[config.mk]
export PLATFORM = ihp-sg13g2
export DESIGN_NAME = sram_fifo_ctrl_flat
export DESIGN_NICKNAME = d
export VERILOG_FILES = /design/src/rtl/sram_fifo_ctrl_if.sv /design/src/rtl/sram_fifo_ctrl.sv /design/src/flat_wrapper.sv
export SDC_FILE = /design/constraint.sdc
export NUM_CORES = 1
export LEC_CHECK = 0
export ABC_AREA = 1
export BUFFER_PORTS_ARGS = -buffer_cell sg13g2_buf_2
export CORE_MARGIN = 18
export CORE_UTILIZATION = 45
export DETAILED_ROUTE_END_ITERATION = 16
export GPL_ROUTABILITY_DRIVEN = 0
export PLACE_DENSITY = 0.75
export SLEW_MARGIN = 20
export SYNTH_ARGS = -nofsm -noshare
export SYNTH_HDL_FRONTEND = slang
export SYNTH_SLANG_ARGS = --single-unit
[constraint.sdc]
create_clock -name clk -period 1.2 [get_ports clk]
set_input_delay 0.12 -clock clk [delete_from_list [all_inputs] [get_ports clk]]
set_output_delay 0.12 -clock clk [all_outputs]
set_load 0.05 [all_outputs]
[src/rtl/sram_fifo_ctrl_if.sv]
// Valid/ready handshake bundle for the FIFO controller: producer side (in_*)
// and consumer side (out_*). The slave modport is the controller's view.
interface sram_fifo_ctrl_if #(
    parameter int unsigned DataWidth = 8
);
    logic                 in_valid;
    logic                 in_ready;
    logic [DataWidth-1:0] in_data;
    logic                 out_valid;
    logic                 out_ready;
    logic [DataWidth-1:0] out_data;

    modport master (
        output in_valid, in_data, out_ready,
        input  in_ready, out_valid, out_data
    );

    modport slave (
        input  in_valid, in_data, out_ready,
        output in_ready, out_valid, out_data
    );
endinterface

[src/rtl/sram_fifo_ctrl.sv]
// FIFO controller around a two-port SRAM bank (sync write, async read) with a
// registered output stage; capacity is the bank depth plus one output word.
module sram_fifo_ctrl #(
    parameter int unsigned DataWidth     = 8,
    parameter int unsigned AddrDepthBits = 5
) (
    input  logic                     clk,
    input  logic                     rst_n,
    sram_fifo_ctrl_if.slave          bus,
    output logic [AddrDepthBits:0]   level_o,
    output logic                     mem_write_enable_o,
    output logic [AddrDepthBits-1:0] mem_write_address_o,
    output logic [DataWidth-1:0]     mem_write_data_o,
    output logic [AddrDepthBits-1:0] mem_read_address_o,
    input  logic [DataWidth-1:0]     mem_read_data_i
);

    // Pointers carry one extra wrap bit to tell full from empty.
    logic [AddrDepthBits:0] wr_ptr_q, wr_ptr_d;
    logic [AddrDepthBits:0] rd_ptr_q, rd_ptr_d;
    logic                   out_valid_q, out_valid_d;
    logic [DataWidth-1:0]   out_data_q, out_data_d;

    logic mem_empty;
    logic mem_full;
    logic push;
    logic load;

    always_comb begin
        mem_empty = (wr_ptr_q == rd_ptr_q);
        mem_full  = (wr_ptr_q[AddrDepthBits] != rd_ptr_q[AddrDepthBits]) &&
                    (wr_ptr_q[AddrDepthBits-1:0] == rd_ptr_q[AddrDepthBits-1:0]);
        push      = bus.in_valid && !mem_full;
        // A load never coincides with a write to the same address: that only
        // happens when the bank is empty, which blocks the load.
        load      = !mem_empty && (!out_valid_q || bus.out_ready);
    end

    always_comb begin
        wr_ptr_d    = push ? wr_ptr_q + 1'b1 : wr_ptr_q;
        rd_ptr_d    = load ? rd_ptr_q + 1'b1 : rd_ptr_q;
        out_valid_d = out_valid_q;
        out_data_d  = out_data_q;
        if (load) begin
            out_valid_d = 1'b1;
            out_data_d  = mem_read_data_i;
        end else if (bus.out_ready) begin
            out_valid_d = 1'b0;
        end
    end

    always_ff @(posedge clk or negedge rst_n) begin
        if (!rst_n) begin
            wr_ptr_q    <= '0;
            rd_ptr_q    <= '0;
            out_valid_q <= 1'b0;
            out_data_q  <= '0;
        end else begin
            wr_ptr_q    <= wr_ptr_d;
            rd_ptr_q    <= rd_ptr_d;
            out_valid_q <= out_valid_d;
            out_data_q  <= out_data_d;
        end
    end

    assign bus.in_ready        = !mem_full;
    assign bus.out_valid       = out_valid_q;
    assign bus.out_data        = out_data_q;
    assign mem_write_enable_o  = push;
    assign mem_write_address_o = wr_ptr_q[AddrDepthBits-1:0];
    assign mem_write_data_o    = bus.in_data;
    assign mem_read_address_o  = rd_ptr_q[AddrDepthBits-1:0];
    assign level_o             = (wr_ptr_q - rd_ptr_q) + {{AddrDepthBits{1'b0}}, out_valid_q};

endmodule

[src/flat_wrapper.sv]
// flat-port wrapper written by rule: the top's interface ports become plain ports
module sram_fifo_ctrl_flat 
#(
    parameter int unsigned DataWidth     = 8,
    parameter int unsigned AddrDepthBits = 5
)
  (clk, rst_n, level_o, mem_write_enable_o, mem_write_address_o, mem_write_data_o, mem_read_address_o, mem_read_data_i, bus_in_valid, bus_in_data, bus_out_ready, bus_in_ready, bus_out_valid, bus_out_data);
  sram_fifo_ctrl_if #(.DataWidth(DataWidth)) bus_i ();
  input  logic clk;
  input  logic rst_n;
  output logic [AddrDepthBits:0] level_o;
  output logic mem_write_enable_o;
  output logic [AddrDepthBits-1:0] mem_write_address_o;
  output logic [DataWidth-1:0] mem_write_data_o;
  output logic [AddrDepthBits-1:0] mem_read_address_o;
  input  logic [DataWidth-1:0] mem_read_data_i;
  input wire logic [$bits(bus_i.in_valid)-1:0] bus_in_valid;
  input wire logic [$bits(bus_i.in_data)-1:0] bus_in_data;
  input wire logic [$bits(bus_i.out_ready)-1:0] bus_out_ready;
  output wire logic [$bits(bus_i.in_ready)-1:0] bus_in_ready;
  output wire logic [$bits(bus_i.out_valid)-1:0] bus_out_valid;
  output wire logic [$bits(bus_i.out_data)-1:0] bus_out_data;
  assign bus_i.in_valid = bus_in_valid;
  assign bus_i.in_data = bus_in_data;
  assign bus_i.out_ready = bus_out_ready;
  assign bus_in_ready = bus_i.in_ready;
  assign bus_out_valid = bus_i.out_valid;
  assign bus_out_data = bus_i.out_data;
  sram_fifo_ctrl #(.DataWidth(DataWidth), .AddrDepthBits(AddrDepthBits)) u_core (.clk(clk), .rst_n(rst_n), .bus(bus_i), .level_o(level_o), .mem_write_enable_o(mem_write_enable_o), .mem_write_address_o(mem_write_address_o), .mem_write_data_o(mem_write_data_o), .mem_read_address_o(mem_read_address_o), .mem_read_data_i(mem_read_data_i));
endmodule
[ihp-sg13g2_excerpts/config.mk]
# From ihp-sg13g2/config.mk (excerpt)
# The design's config.mk overrides what is set with ?=.
export DONT_USE_CELLS += \
sg13g2_lgcp_1 \
sg13g2_sighold \
sg13g2_slgcp_1 \
sg13g2_dfrbp_2
export MIN_ROUTING_LAYER    ?= Metal2
export MAX_ROUTING_LAYER    ?= Metal5
[ihp-sg13g2_excerpts/tech.lef]
# From ihp-sg13g2/lef/sg13g2_tech.lef (excerpt)
LAYER Metal2
  TYPE ROUTING ;
  DIRECTION VERTICAL ;
  PITCH 0.48 ;
  WIDTH 0.20 ;
END Metal2
LAYER Metal3
  TYPE ROUTING ;
  DIRECTION HORIZONTAL ;
  PITCH 0.42 ;
  WIDTH 0.20 ;
END Metal3
LAYER Metal4
  TYPE ROUTING ;
  DIRECTION VERTICAL ;
  PITCH 0.48 ;
  WIDTH 0.20 ;
END Metal4
LAYER Metal5
  TYPE ROUTING ;
  DIRECTION HORIZONTAL ;
  PITCH 0.42 ;
  WIDTH 0.20 ;
END Metal5
# From ihp-sg13g2/lef/sg13g2_stdcell.lef (excerpt)
SITE CoreSite
  CLASS CORE ;
  SIZE 0.48 BY 3.78 ;
END CoreSite
[ihp-sg13g2_excerpts/setRC.tcl]
# From ihp-sg13g2/setRC.tcl (excerpt)
# Resistance in kohm and capacitance in pF, per um of wire. Final timing uses extracted values instead.
set_layer_rc -layer Metal2 -resistance 2.53519E-03 -capacitance 1.69121E-04
set_layer_rc -layer Metal3 -resistance 1.54329E-03 -capacitance 1.82832E-04
set_layer_rc -layer Metal4 -resistance 6.31424E-04 -capacitance 1.66454E-04
set_layer_rc -layer Metal5 -resistance 6.84051E-04 -capacitance 8.57431E-05
set_wire_rc -signal -resistance 2.07259E-03 -capacitance 1.73072E-04
set_wire_rc -clock -resistance 2.48603E-03 -capacitance 1.44812E-04
[ihp-sg13g2_excerpts/cells.lib]
/* Parts of the Liberty data used for synthesis and timing (excerpt, values as in the source).
   Cells: for some kinds of gate, the type with the most total area after synthesis. It also covers
   part of the worst setup path after synthesis. Some of that path's arcs have their delay table,
   with only the index points near the path's slews and loads. Of an arc's conditions, only those
   that set its delay on the path are kept. Everything else is left out. */
/* ihp-sg13g2/lib/sg13g2_stdcell_typ_1p20V_25C.lib */
library (sg13g2_stdcell_typ_1p20V_25C) {
  delay_model : table_lookup;
  capacitive_load_unit (1,pf);
  leakage_power_unit : "1pW";
  time_unit : "1ns";
  voltage_unit : "1V";
  input_threshold_pct_fall : 50;
  input_threshold_pct_rise : 50;
  nom_temperature : 25;
  nom_voltage : 1.2;
  output_threshold_pct_fall : 50;
  output_threshold_pct_rise : 50;
  slew_lower_threshold_pct_fall : 20;
  slew_lower_threshold_pct_rise : 20;
  slew_upper_threshold_pct_fall : 80;
  slew_upper_threshold_pct_rise : 80;
  operating_conditions (sg13g2_stdcell_typ_1p20V_25C) {
    process : 1;
    temperature : 25;
    voltage : 1.2;
  }
  lu_table_template (TIMING_DELAY_7x7ds1) {
    variable_1 : input_net_transition;
    variable_2 : total_output_net_capacitance;
  }
  cell (sg13g2_buf_1) {
    area : 7.2576;
    cell_leakage_power : 110.317;
    pin (X) {
      direction : "output";
      function : "A";
    }
    pin (A) {
      direction : "input";
      capacitance : 0.00226339;
    }
  }
  cell (sg13g2_dfrbpq_1) {
    area : 48.9888;
    cell_leakage_power : 510.516;
    pin (Q) {
      direction : "output";
      function : "IQ";
      timing () {
        related_pin : "CLK";
        timing_sense : non_unate;
        timing_type : rising_edge;
        cell_rise (TIMING_DELAY_7x7ds1) {
          index_1 ("0.0186, 0.0966, 0.174");
          index_2 ("0.039, 0.0648, 0.108");
          values ( \
            "0.264872, 0.336742, 0.456284", \
            "0.303134, 0.374646, 0.494267", \
            "0.328671, 0.400172, 0.519756" \
          );
        }
      }
    }
    pin (CLK) {
      direction : "input";
      capacitance : 0.00276968;
    }
    pin (D) {
      direction : "input";
      capacitance : 0.00141962;
    }
    pin (RESET_B) {
      direction : "input";
      capacitance : 0.00508666;
    }
    ff (IQ,IQN) {
      clear : "RESET_B'";
      clocked_on : "CLK";
      next_state : "D";
    }
  }
  cell (sg13g2_mux2_1) {
    area : 18.144;
    cell_leakage_power : 246.339;
    pin (X) {
      direction : "output";
      function : "(!S*A0)+(S*A1)";
    }
    pin (A0) {
      direction : "input";
      capacitance : 0.00278055;
    }
    pin (A1) {
      direction : "input";
      capacitance : 0.00288461;
    }
    pin (S) {
      direction : "input";
      capacitance : 0.00505031;
    }
  }
  cell (sg13g2_nand2_1) {
    area : 7.2576;
    cell_leakage_power : 81.2456;
    pin (Y) {
      direction : "output";
      function : "!(A*B)";
      timing () {
        related_pin : "A";
        timing_sense : negative_unate;
        timing_type : combinational;
        cell_fall (TIMING_DELAY_7x7ds1) {
          index_1 ("0.0966, 0.174");
          index_2 ("0.001, 0.0234");
          values ( \
            "0.0529312, 0.165599", \
            "0.0657727, 0.201198" \
          );
        }
      }
    }
    pin (A) {
      direction : "input";
      capacitance : 0.00288593;
    }
    pin (B) {
      direction : "input";
      capacitance : 0.00297812;
    }
  }
  cell (sg13g2_nand2_2) {
    area : 10.8864;
    pin (Y) {
      direction : "output";
      function : "!(A*B)";
      timing () {
        related_pin : "A";
        timing_sense : negative_unate;
        timing_type : combinational;
        cell_rise (TIMING_DELAY_7x7ds1) {
          index_1 ("0.0186, 0.0966");
          index_2 ("0.001, 0.0468, 0.078");
          values ( \
            "0.0204448, 0.0866931, 0.130066", \
            "0.0389719, 0.129352, 0.17423" \
          );
        }
        cell_fall (TIMING_DELAY_7x7ds1) {
          index_1 ("0.0186, 0.0966, 0.174");
          index_2 ("0.001, 0.0468");
          values ( \
            "0.027759, 0.128487", \
            "0.0486642, 0.169885", \
            "0.0604594, 0.205843" \
          );
        }
      }
    }
    pin (A) {
      direction : "input";
      capacitance : 0.00559162;
    }
    pin (B) {
      direction : "input";
      capacitance : 0.00571313;
    }
  }
  cell (sg13g2_o21ai_1) {
    area : 9.072;
    pin (Y) {
      direction : "output";
      function : "!((A1+A2)*B1)";
      timing () {
        related_pin : "A2";
        timing_sense : negative_unate;
        timing_type : combinational;
        cell_rise (TIMING_DELAY_7x7ds1) {
          index_1 ("0.0186, 0.0966");
          index_2 ("0.001, 0.0234");
          values ( \
            "0.0584838, 0.216364", \
            "0.0878974, 0.251992" \
          );
        }
      }
    }
    pin (A1) {
      direction : "input";
      capacitance : 0.00337155;
    }
    pin (A2) {
      direction : "input";
      capacitance : 0.0033406;
    }
    pin (B1) {
      direction : "input";
      capacitance : 0.00320963;
    }
  }
  cell (sg13g2_xnor2_1) {
    area : 14.5152;
    cell_leakage_power : 194.767;
    pin (Y) {
      direction : "output";
      function : "!(A^B)";
    }
    pin (A) {
      direction : "input";
      capacitance : 0.00562179;
    }
    pin (B) {
      direction : "input";
      capacitance : 0.00508831;
    }
  }
  cell (sg13g2_xor2_1) {
    area : 14.5152;
    pin (X) {
      direction : "output";
      function : "(A^B)";
      timing () {
        related_pin : "A";
        timing_sense : positive_unate;
        timing_type : combinational;
        when : "!B";
        cell_rise (TIMING_DELAY_7x7ds1) {
          index_1 ("0.174, 0.3294, 0.6408");
          index_2 ("0.001, 0.0234");
          values ( \
            "0.133612, 0.266107", \
            "0.170334, 0.302101", \
            "0.222817, 0.356297" \
          );
        }
      }
      timing () {
        related_pin : "B";
        timing_sense : positive_unate;
        timing_type : combinational;
        when : "!A";
        cell_rise (TIMING_DELAY_7x7ds1) {
          index_1 ("0.0186, 0.0966");
          index_2 ("0.0234, 0.039, 0.0648");
          values ( \
            "0.203347, 0.292217, 0.440351", \
            "0.236836, 0.326459, 0.474968" \
          );
        }
      }
    }
    pin (A) {
      direction : "input";
      capacitance : 0.00574527;
    }
    pin (B) {
      direction : "input";
      capacitance : 0.00513561;
    }
  }
}
---- Word level (Yosys, flattened, before mapping) ----
Cells that the tools add are included.
cells by class
  eq/ne operators ......................... 3
  reductions and logical operators ........ 8
  add/subtract/negate cells ............... 4
  $mul .................................... 0
  shift operators ......................... 0
  bitwise logic cells ..................... 0
  div/mod/pow operators ................... 0
  muxes and demuxes ....................... 2
  $lt $le $gt $ge ......................... 0
operators with widths
  operator                                                       number
  6-bit by 1-bit adder with 6-bit output, second input constant  2
  6-bit by 1-bit adder with 6-bit output                         1
  6-bit == test                                                  1
  6-bit subtractor                                               1
  5-bit == test                                                  1
  1-bit logical AND                                              3
  1-bit zero test                                                3
  1-bit 2-to-1 mux                                               2
  2-bit nonzero test                                             1
  1-bit logical OR                                               1
  1-bit inequality test                                          1
storage, ports and cells
  bits in read-only memories .............. 0
  bits in latches ......................... 0
  bits in writable memories ............... 0
  bits in registers ....................... 21
  input bits .............................. 20
  logic and storage cells ................. 21
  memories ................................ 0
  output and inout bits ................... 35

---- Longest topological paths before layout ----
  depth in word-level cells ............... 4
  gate-level depth with buffers ........... 12
  mapped depth without buffers ............ 12

---- Worst setup path before layout ----
No wires, ideal clock.
  kind .................................... reg-to-output
  start point ............................. register u_core.out_valid_q (netlist: u_core.bus.out_valid)
  end point ............................... output port level_o[4]
  required time ........................... 1.080 ns
  stages on the path, launching flop included .. 9
  data arrival time ....................... 1.314 ns
  path slack .............................. -0.234 ns
  buffers on the path ..................... 0
  cell sequence ........................... dfrbpq_1 > xor2_1 > nand2_2 > o21ai_1 > nand2_1 > nand2_2 > nand2_2 > nand2_2 > xor2_1
between the ends
  longest elaborated chain between the ends .. 1
RTL lines
  item                                    line                  source
  start, declared                         sram_fifo_ctrl.sv:21  logic out_valid_q, out_valid_d;
  start signal, assigned                  sram_fifo_ctrl.sv:61  out_valid_q <= out_valid_d;
  6-bit by 1-bit adder with 6-bit output  sram_fifo_ctrl.sv:73  assign level_o = (wr_ptr_q - rd_ptr_q) + {{AddrDepthBits{1'b0}}, out_valid_q};
  end, declared                           flat_wrapper.sv:11    output logic [AddrDepthBits:0] level_o;
No other way between the ends.

---- Worst setup path in the final report ----
  start point ............................. register u_core.rd_ptr_q[0]
  end point ............................... output port level_o[5]
between the ends
  longest elaborated chain between the ends .. 2
RTL lines
  item                                    line                  source
  start, declared                         sram_fifo_ctrl.sv:20  logic [AddrDepthBits:0] rd_ptr_q, rd_ptr_d;
  start signal, assigned                  sram_fifo_ctrl.sv:60  rd_ptr_q <= rd_ptr_d;
  6-bit subtractor                        sram_fifo_ctrl.sv:73
  6-bit by 1-bit adder with 6-bit output  sram_fifo_ctrl.sv:73
No other way between the ends.

---- The excerpt's cells in the synthesized netlist ----
cells by type
  library cell      number  area (um^2)
  dfrbpq_1          21      1028.8
  xnor2_1           17      246.8
  buf_1             18      130.6
  xor2_1            9       130.6
  mux2_1            6       108.9
  nand2_1           13      94.3
  nand2_2           8       87.1
  o21ai_1           4       36.3
  other types (13)  35      330.2
  total             131     2193.6

---- Slew, load and delay along the worst setup path after synthesis ----
No wires, ideal clock.
start of the path
  kind .................................... reg-to-output
  launch clock arrival .................... 0.0000 ns
arc by arc
  library cell  arc       edge in and out  input slew (ns)  load capacitance (pF)  arc delay (ns)  output arrival (ns)
  dfrbpq_1      CLK -> Q  rise -> rise     0.0000           0.0620                 0.3198          0.3198
  xor2_1        A -> X    rise -> rise     0.2577           0.0108                 0.2112          0.5310
  nand2_2       A -> Y    rise -> fall     0.1370           0.0087                 0.0774          0.6084
  o21ai_1       A2 -> Y   fall -> rise     0.0580           0.0081                 0.1247          0.7331
  nand2_1       A -> Y    rise -> fall     0.1199           0.0055                 0.0808          0.8139
  nand2_2       A -> Y    fall -> rise     0.0608           0.0109                 0.0476          0.8615
  nand2_2       A -> Y    rise -> fall     0.0440           0.0055                 0.0451          0.9066
  nand2_2       A -> Y    fall -> rise     0.0409           0.0109                 0.0416          0.9482
  xor2_1        B -> X    rise -> rise     0.0433           0.0500                 0.3663          1.3145
end of the path
  data arrival time ....................... 1.3145 ns
  required time ........................... 1.0800 ns
  path slack .............................. -0.2345 ns

==> reports/results.txt <==
Status = finished, violations left
Violated checks = setup timing
Worst slack, placed = 0.00341 ns
Final setup violation count = 22
Initial antenna violation count = 0
Worst endpoint required time = 1.08 ns
Syn. warnings = 1
Number of synthesized register bits = 21
Mean Syn Cell Area = 16.7 µm²
Slew headroom = 0.929
Fmax = 0.721 GHz
Cell taking the most area after synthesis = dfrbpq_1
DRT antenna net count = 0
Clock root buffer = buf_2
Worst min path class = primary input to flip-flop
NumNets Final = 215
Crit path from = u_core.rd_ptr_q[0]
Final period util = 1.16
Critical Path AT = 1.27 ns
WL final = 4280 µm
Top cell type's share of synthesized area = 0.469
Finished Layout Cells = 196
Routed len/inst = 21.8 µm
Core Box Area = 0.00470 mm²
Pin count of the biggest net entering global routing = 9
Clock Sink Count = 21
Chip width = 106 µm
Slowest CP cell = dfrbpq_2
Die Y-Extent = 106 µm
Max clock buf depth = 2
Residual DRC = 0
Max-Cap Viols = 0
Vias/cell = 5.13
Final hold violation count = 0
Min Tclk post-route = 1.39 ns
First-pass GRT wire length = 6420 µm
CP Capture Type = primary output
Worst-Skew Late Latency = 0.20 ns
Max-fanout violation count = 0
Total track usage = 0.0543
Delay of the slowest critical-path stage = 0.22 ns
Mapped Cells = 131
WP buf/inv = 1
Area growth from synthesis to layout = 33.4%
Cells along the critical path = xor2_1 > nand2_2 > o21ai_1 > nand2_1 > nand2_2 > nand2_2 > nand2_2 > nand2_2 > nand2_2 > nand2_2 > nand2_2 > buf_8
Initial core utilization = 0.466
Yosys cell types = 21
Vias post-DR = 1,005
Area contributors post-synth = dfrbpq_1 (47%), xnor2_1 (11%), buf_1 (6.0%)
H-Tree Depth = 2
Clk_skew = 0.00571 ns
First-pass detailed-route iteration total = 4
Placed cells = 173
Commonest non-fill, non-tap cells in the layout = buf_2 (40), buf_1 (31), xnor2_1 (17)
CTS buffer count = 5
Dpl hpwl = 3270 µm
IO buf count = 38
CP top delay family = simple AND/OR/NAND/NOR gates
IO Pins = 55
Antenna cells = 0
Share of cells above drive strength 1 = 0.408
Worst Setup Path Type = flip-flop to primary output
CP Max Fanout = 3
Unrepaired setup endpoints after global routing = true
Post-route setup slack = -0.186 ns
CTS tree = done
Syn nets = 151
Initial DRC count = 39
Vias in the first global route = 1,051
Post-synthesis sequential area ratio = 0.469
Mapped cell area = 0.00219 mm²
Die Area = 0.0112 mm²
Most common cell after layout, fill and taps aside = buf_2
Tapcell Cnt = 0
Hold path start = mem_read_data_i[2]
Cell mode on critical path = nand2_2
Clock transition at path regs = 0.06 ns
GRT overflow = 0
Critical Path Start Type = flip-flop
Reg2reg start = u_core.wr_ptr_q[3]
Core Rows = 18
Slew Viols, Final = 0
Slew @ Worst Pin = 0.178 ns
## synth_stat cells (all sizes together)
cell,n
nor2,6
buf,19
nand2,21
nand3,6
xor2,9
dfrbpq,21
nor2b,5
nor3,2
and2,1
xnor2,17
o21ai,4
nand2b,3
inv,9
mux2,8
## worst reg2reg max path, stage by stage (launching register included)
cell and delay [ns]:
dfrbpq_2 0.21, xnor2_1 0.14, buf_1 0.12, nand3_1 0.11
nor2_2 0.10, buf_1 0.10, nand2b_2 0.06, nand2_2 0.08
buf_8 0.11, mux2_2 0.17
## flip-flops by register name, summed over array words and instances, names as in the netlist
register	cells
u_core.bus.out_valid	1
u_core.rd_ptr_q	6
u_core.bus.out_data	8
u_core.wr_ptr_q	6
## cells by family (layout without fill, tap and decap cells)
kind of cell              after synthesis  in the layout  synth area share
and+or+nand+nor                        44             44             0.180
buffers and inverters                  28             93            0.0943
xor gates and xnor gates               26             26             0.172
DFF                                    21             21             0.469
muxes                                   8              8            0.0678
AOI/OAI and AO/OA                       4              4            0.0165
## layout make-up
type / instances / area, µm²
repair buffers: 76 / 778
clock buffers: 5 / 45.4
multi-input cells: 82 / 991
inverters: 9 / 58.1
fillers: 228 / 1780
clock inverters: 3 / 16.3
flip-flops and latches: 21 / 1040
## routing by layer
layer / wire length (µm) / GRT usage / part of all wire / vias to the layer above
Metal1: - / - / - / 536
Metal4: 161 / 0.00133 / 0.038 / 0
Metal3: 1880 / 0.0871 / 0.44 / 27
Metal5: 0 / 0 / 0 / -
Metal2: 2230 / 0.135 / 0.52 / 442
## metrics by stage
stage                      util  hold WS [ns]  setup TNS, ns  instance area [µm²]
after global routing      0.622        0.0750          -4.82                 2930
after floorplan               -         0.217         -0.162                 2210
final                     0.622         0.111          -1.83                 2930
after detailed placement  0.549         0.240              0                 2580
after CTS                 0.589        0.0990         -0.646                 2770
after global placement    0.549         0.240              0                 2580
## repair_timing
action                     CTS  global route
setup endpoints to repair   10            25
hold buffers                 0             0
setup buffers                7            12
cloned                       0             0
gates resized for setup     15            19
pin swaps                    5            11
## path summary, 6_finish.rpt
| check | slack, ns | end | cells after the start |
|---|---|---|---|
| setup / recovery | -0.19 | level_o[5] | 12 |
| min in group asynchronous | 0.12 | u_core.bus.out_data[5] | 1 |
| max in group asynchronous | 0.84 | u_core.bus.out_data[7] | 2 |
| hold / removal | 0.11 | u_core.bus.out_data[2] | 2 |
| hold reg to reg | 0.30 | u_core.wr_ptr_q[5] | 1 |
| setup reg to reg | -0.12 | u_core.bus.out_data[0] | 9 |
Power is not shown: default switching activity piles up to over one toggle a cycle in this logic, so the estimate is an artifact.
